<file path="src/rtl/product_accumulator_if.sv">
// Handshake bundle between a product source, the accumulator and the result consumer.
interface product_accumulator_if #(
  parameter int unsigned PW = 16,
  parameter int unsigned AW = 24
);
  logic          in_valid;
  logic          in_ready;
  logic [PW-1:0] product;
  logic          out_valid;
  logic          out_ready;
  logic [AW-1:0] sum;
  logic          overflow;

  // Source/consumer side
  modport master (
    output in_valid, product, out_ready,
    input  in_ready, out_valid, sum, overflow
  );

  // Accumulator side
  modport slave (
    input  in_valid, product, out_ready,
    output in_ready, out_valid, sum, overflow
  );
endinterface

</file>
<file path="src/rtl/product_accumulator.sv">
// Sums each group of CNT accepted unsigned products and holds the result until consumed.
module product_accumulator #(
  parameter int unsigned PW  = 16,
  parameter int unsigned CNT = 4,
  parameter int unsigned AW  = 24
) (
  input  logic                   clk,
  input  logic                   rst,
  input  logic                   clear,
  product_accumulator_if.slave   bus
);

  localparam int unsigned CW = (CNT > 1) ? $clog2(CNT) : 1;

  typedef enum logic {
    ACC  = 1'b0,
    HOLD = 1'b1
  } state_t;

  state_t        state_q, state_d;
  logic [AW-1:0] acc_q, acc_d;
  logic [CW-1:0] count_q, count_d;
  logic          ovf_int_q, ovf_int_d;
  logic [AW-1:0] sum_q, sum_d;
  logic          ovf_q, ovf_d;

  logic [PW-1:0] product_c;
  logic [AW:0]   add_c;
  logic          in_ready_c;
  logic          accept_c;

  // One extra bit on the adder exposes the carry out of the accumulator
  always_comb begin
    product_c  = bus.product;
    add_c      = {1'b0, acc_q} + (AW+1)'(product_c);
    in_ready_c = (state_q == ACC) && !clear;
    accept_c   = bus.in_valid && in_ready_c;
  end

  // Next-state and datapath update; clear aborts the group in either state
  always_comb begin
    state_d   = state_q;
    acc_d     = acc_q;
    count_d   = count_q;
    ovf_int_d = ovf_int_q;
    sum_d     = sum_q;
    ovf_d     = ovf_q;
    if (clear) begin
      state_d   = ACC;
      acc_d     = '0;
      count_d   = '0;
      ovf_int_d = 1'b0;
    end else begin
      case (state_q)
        ACC: begin
          if (accept_c) begin
            acc_d     = add_c[AW-1:0];
            ovf_int_d = ovf_int_q | add_c[AW];
            if (count_q == CW'(CNT - 1)) begin
              sum_d   = add_c[AW-1:0];
              ovf_d   = ovf_int_q | add_c[AW];
              state_d = HOLD;
            end else begin
              count_d = count_q + CW'(1);
            end
          end
        end
        HOLD: begin
          if (bus.out_ready) begin
            acc_d     = '0;
            count_d   = '0;
            ovf_int_d = 1'b0;
            state_d   = ACC;
          end
        end
        default: state_d = ACC;
      endcase
    end
  end

  // State and datapath registers with synchronous reset
  always_ff @(posedge clk) begin
    if (rst) begin
      state_q   <= ACC;
      acc_q     <= '0;
      count_q   <= '0;
      ovf_int_q <= 1'b0;
      sum_q     <= '0;
      ovf_q     <= 1'b0;
    end else begin
      state_q   <= state_d;
      acc_q     <= acc_d;
      count_q   <= count_d;
      ovf_int_q <= ovf_int_d;
      sum_q     <= sum_d;
      ovf_q     <= ovf_d;
    end
  end

  assign bus.in_ready  = in_ready_c;
  assign bus.out_valid = (state_q == HOLD);
  assign bus.sum       = sum_q;
  assign bus.overflow  = ovf_q;

endmodule

</file>
<file path="src/flat_wrapper.sv">
// flat-port wrapper written by rule: the top's interface ports become plain ports
module product_accumulator_flat 
#(
  parameter int unsigned PW  = 16,
  parameter int unsigned CNT = 4,
  parameter int unsigned AW  = 24
)
  (clk, rst, clear, bus_in_valid, bus_product, bus_out_ready, bus_in_ready, bus_out_valid, bus_sum, bus_overflow);
  product_accumulator_if #(.PW(PW), .AW(AW)) bus_i ();
  input  logic clk;
  input  logic rst;
  input  logic clear;
  input wire logic [$bits(bus_i.in_valid)-1:0] bus_in_valid;
  input wire logic [$bits(bus_i.product)-1:0] bus_product;
  input wire logic [$bits(bus_i.out_ready)-1:0] bus_out_ready;
  output wire logic [$bits(bus_i.in_ready)-1:0] bus_in_ready;
  output wire logic [$bits(bus_i.out_valid)-1:0] bus_out_valid;
  output wire logic [$bits(bus_i.sum)-1:0] bus_sum;
  output wire logic [$bits(bus_i.overflow)-1:0] bus_overflow;
  assign bus_i.in_valid = bus_in_valid;
  assign bus_i.product = bus_product;
  assign bus_i.out_ready = bus_out_ready;
  assign bus_in_ready = bus_i.in_ready;
  assign bus_out_valid = bus_i.out_valid;
  assign bus_sum = bus_i.sum;
  assign bus_overflow = bus_i.overflow;
  product_accumulator #(.PW(PW), .CNT(CNT), .AW(AW)) u_core (.clk(clk), .rst(rst), .clear(clear), .bus(bus_i));
endmodule
</file>
<file path="config.mk">
export PLATFORM = asap7
export DESIGN_NAME = product_accumulator_flat
export DESIGN_NICKNAME = d
export VERILOG_FILES = /design/src/rtl/product_accumulator_if.sv /design/src/rtl/product_accumulator.sv /design/src/flat_wrapper.sv
export SDC_FILE = /design/constraint.sdc
export NUM_CORES = 1
export LEC_CHECK = 0
export BUFFER_PORTS_ARGS = -buffer_cell BUFx2_ASAP7_75t_R
export CAP_MARGIN = 25
export CELL_PAD_IN_SITES_DETAIL_PLACEMENT = 1
export CELL_PAD_IN_SITES_GLOBAL_PLACEMENT = 1
export CORE_MARGIN = 0.5
export CORE_UTILIZATION = 45
export CORNER = TC
export CTS_CLUSTER_DIAMETER = 5
export DETAILED_ROUTE_END_ITERATION = 7
export GPL_TIMING_DRIVEN = 0
export PLACE_DENSITY = 0.76
export SLEW_MARGIN = 20
export SYNTH_ARGS = -nofsm -noshare
export SYNTH_HDL_FRONTEND = slang
export SYNTH_SLANG_ARGS = --single-unit
</file>
<file path="constraint.sdc">
# times in ps, capacitances in fF
create_clock -name clk -period 890 [get_ports clk]
set_input_delay 89 -clock clk [delete_from_list [all_inputs] [get_ports clk]]
set_output_delay 89 -clock clk [all_outputs]
set_load 1 [all_outputs]
</file>
==> impl_metrics.env <==
export IMPL_outcome="finished, final reports clean"
export IMPL_fillCellCount=914
export IMPL_yosys_top_cells_count="INVx1 (67), DFFHQNx1 (53), AND2x2 (38), NAND2x1 (31), OR3x1 (30)"
export IMPL_cts_hold_buf=0
export IMPL_htreeDepth=2
export IMPL_syn_inst=471
export IMPL_synth_area_um2=55.9
export IMPL_startpoint_type="register"
export IMPL_netSwitchingFraction_pct=30.1
export IMPL_initial_core_util_pct=45.6
export IMPL_ys_seq_area_share_pct=27.6
export IMPL_criticalPathCategory="reg -> reg"
export IMPL_power_density_nw_per_um2=2210
export IMPL_fin_util_pct=51.1
export IMPL_grt_max_degree=18
export IMPL_drtAntennaViolNets=0
export IMPL_ys_ff_latch=53
export IMPL_power_frac_seq_pct=51.7
export IMPL_postCtsSetupBuffers=0
export IMPL_vias=4372
export IMPL_drt_wl_total_um=1360
export IMPL_gr_total_overflow=0
export IMPL_clock_sinks=53
export IMPL_drc=0
export IMPL_p_clk_share_pct=29.4
export IMPL_hold_ws_ps=57.6
export IMPL_dr_pass1_iters=4
export IMPL_fmax_mhz=2470
export IMPL_synth_ff_type="DFFHQNx1"
export IMPL_cts_resized=0
export IMPL_cts_tree="done"
export IMPL_slew_headroom_pct=75.6
export IMPL_synth_area_leaders="DFFHQNx1 (28%), XNOR2x2 (7.2%), AND2x2 (5.9%), INVx1 (5.2%), NAND2x1 (4.9%)"
export IMPL_place_area_um2=61.7
export IMPL_rsz0062_at_grt="no"
export IMPL_yosysTopAreaCellShare_pct=27.6
export IMPL_yosysMostFrequentCell="INVx1"
export IMPL_cp_required_ps=941
export IMPL_drv_cap=0
export IMPL_cts_clk_slew_worst_paths_ps=33
export IMPL_vias_per_cell=7.19
export IMPL_fin_crit_sh_pct=45.4
export IMPL_fin_setup_tns_ps=0
export IMPL_crit_buf_inv=1
export IMPL_hp_class="reg -> reg"
export IMPL_die_area_um2=148
export IMPL_antenna_cells=0
export IMPL_clk_path_buf_depth=2
export IMPL_nNetsFinal=547
export IMPL_grt_pass1_wl_um=2110
export IMPL_cp_end_kind="register"
export IMPL_port_buffers=47
export IMPL_crit_chain="NOR2x1 > FAx1 > INVx1 > MAJx3 > AO221x1 > AO33x2 > OR3x1 > AO21x1 > XOR2x2 > AOI21x1"
export IMPL_postSynth_asyncResetShare_pct=0
export IMPL_syn_area_per_cell_um2=0.119
export IMPL_io_pins=48
export IMPL_cts_root_buffer="BUFx4"
export IMPL_die_x_um=12.1
export IMPL_cp_max_fo=5
export IMPL_slew_violations=0
export IMPL_p_sw_mw=0.0416
export IMPL_placedCellCount=600
export IMPL_core_um2=123
export IMPL_m2_length_um=524
export IMPL_yosysUniqueCellTypes=44
export IMPL_dp_final_hpwl_um=1040
export IMPL_wl_m3_um=694
export IMPL_final_cell_count_no_fill=608
export IMPL_gp_congestion=0.543
export IMPL_final_layout_size_suffix_gt1_share_pct=39.7
export IMPL_grtUsageTotal_pct=11.3
export IMPL_wl_m4_um=98
export IMPL_drt_iter0_drc=94
export IMPL_synth_top_cell_by_area="DFFHQNx1"
export IMPL_dieHeight_um=12.1
export IMPL_cp_slowest_stage_delay_ps=74
export IMPL_crit_family="compound AO/OA/AOI/OAI gates"
export IMPL_final_hold_viol_count=0
export IMPL_stdcell_area_um2=62.6
export IMPL_min_period_ps=404
export IMPL_worst_pin_slew_ps=78.0
export IMPL_cp_arrival_ps=455
export IMPL_yosysWarnings=1
export IMPL_syn_nets=493
export IMPL_area_growth_pct=11.9
export IMPL_grt_pass1_vias=4273
export IMPL_cts_buffers=5
export IMPL_clock_latency_ps=63
export IMPL_rows=41
export IMPL_peakVddDrop_mv=1.30
export IMPL_routedWlPerCell_um=2.23
export IMPL_finClkSkew_ps=4.41
export IMPL_slowest_stage="DFFHQNx1"
export IMPL_finalSetupViolCount=0
export IMPL_p_leak_nw=58.5
export IMPL_comb_power_share_pct=18.9
export IMPL_internal_power_mw=0.0965
==> power by group through the flow <==
stage	Clock, mW	Sequential, mW	Combinational [mW]
after CTS	0.0411	0.0714	0.0261
after floorplan	0	0.0745	0.0202
final	0.0406	0.0714	0.0262
after global routing	0.0429	0.0714	0.0273
after detailed placement	0	0.0746	0.0260
after global placement	0	0.0745	0.0258
==> path summary, 6_finish.rpt <==
path,from,end,slack (ps),cells after the start
worst min-delay path,u_core.ovf_int_q$_SDFFE_PP0P_,u_core.ovf_int_q$_SDFFE_PP0P_,58,1
worst min register to register,u_core.ovf_int_q$_SDFFE_PP0P_,u_core.ovf_int_q$_SDFFE_PP0P_,58,1
worst max register to register,u_core.acc_q[0]$_SDFFE_PP0P_,u_core.bus.sum[22]$_SDFFE_PP0P_,486,10
worst max-delay path,u_core.acc_q[0]$_SDFFE_PP0P_,u_core.bus.sum[22]$_SDFFE_PP0P_,486,10
==> metal layers <==
layer  part of all wire [%]  up-vias  GRT usage [%]
M1                        -     1739              -
M2                       39     2389           25.1
M3                       51      206           24.3
M4                      7.2       38           1.99
M5                      2.9        0           3.61
M6                        0        0              0
M7                        0        -              0
==> placed cells by master, fill, tap and decap left out, drive strengths merged, types with 5 or more instances in the layout <==
master  synthesis  final
AND2           38     38
AND3           13     13
AND4           13     13
AND5            5      5
AO21           21     21
AO22           11     11
AO32           14     14
AOI21           8      8
BUF            22     75
DFFHQN         53     53
INV            69     71
MAJ             5      5
NAND2          32     32
NOR2           20     20
OA21           16     16
OA211          17     17
OAI21           5      5
OR2            12     12
OR3            30     30
OR4             6      6
XNOR2          26     26
XOR2            7      7
==> state kept, by name, indices dropped and copies added (netlist names) <==
signal                flops
u_core.acc_q             24
u_core.bus.out_valid      1
u_core.bus.overflow       1
u_core.bus.sum           24
u_core.count_q            2
u_core.ovf_int_q          1
==> cells by family after synthesis <==
logic type,synth area share [%]
AND/OR/NAND/NOR,29.7
flip-flops,27.6
AO/OA/AOI/OAI,23.1
XOR/XNOR,9.49
adder cells (fa/ha/maj),1.56
buffers and inverters,8.48
==> area by class of cell <==
type	instances	area, um2	area share, %
inverters	69	3.05	4.87
flip-flops and latches	53	15.5	24.7
multi-input cells	327	35.7	57.1
repair buffers	47	3.43	5.48
plain buffers	22	1.69	2.70
well taps	82	2.39	3.82
clock inverters	2	0.219	0.350
clock buffers	6	0.627	1.00
==> through the flow <==
| step | power (mW) | setup WS (ps) |
|---|---|---|
| floorplan | 0.0946 | 500 |
| global placement | 0.100 | 449 |
| detailed placement | 0.101 | 443 |
| CTS | 0.139 | 486 |
| global route | 0.142 | 479 |
| finish | 0.138 | 486 |
No activity file was read; power rests on OpenSTA's default activity.
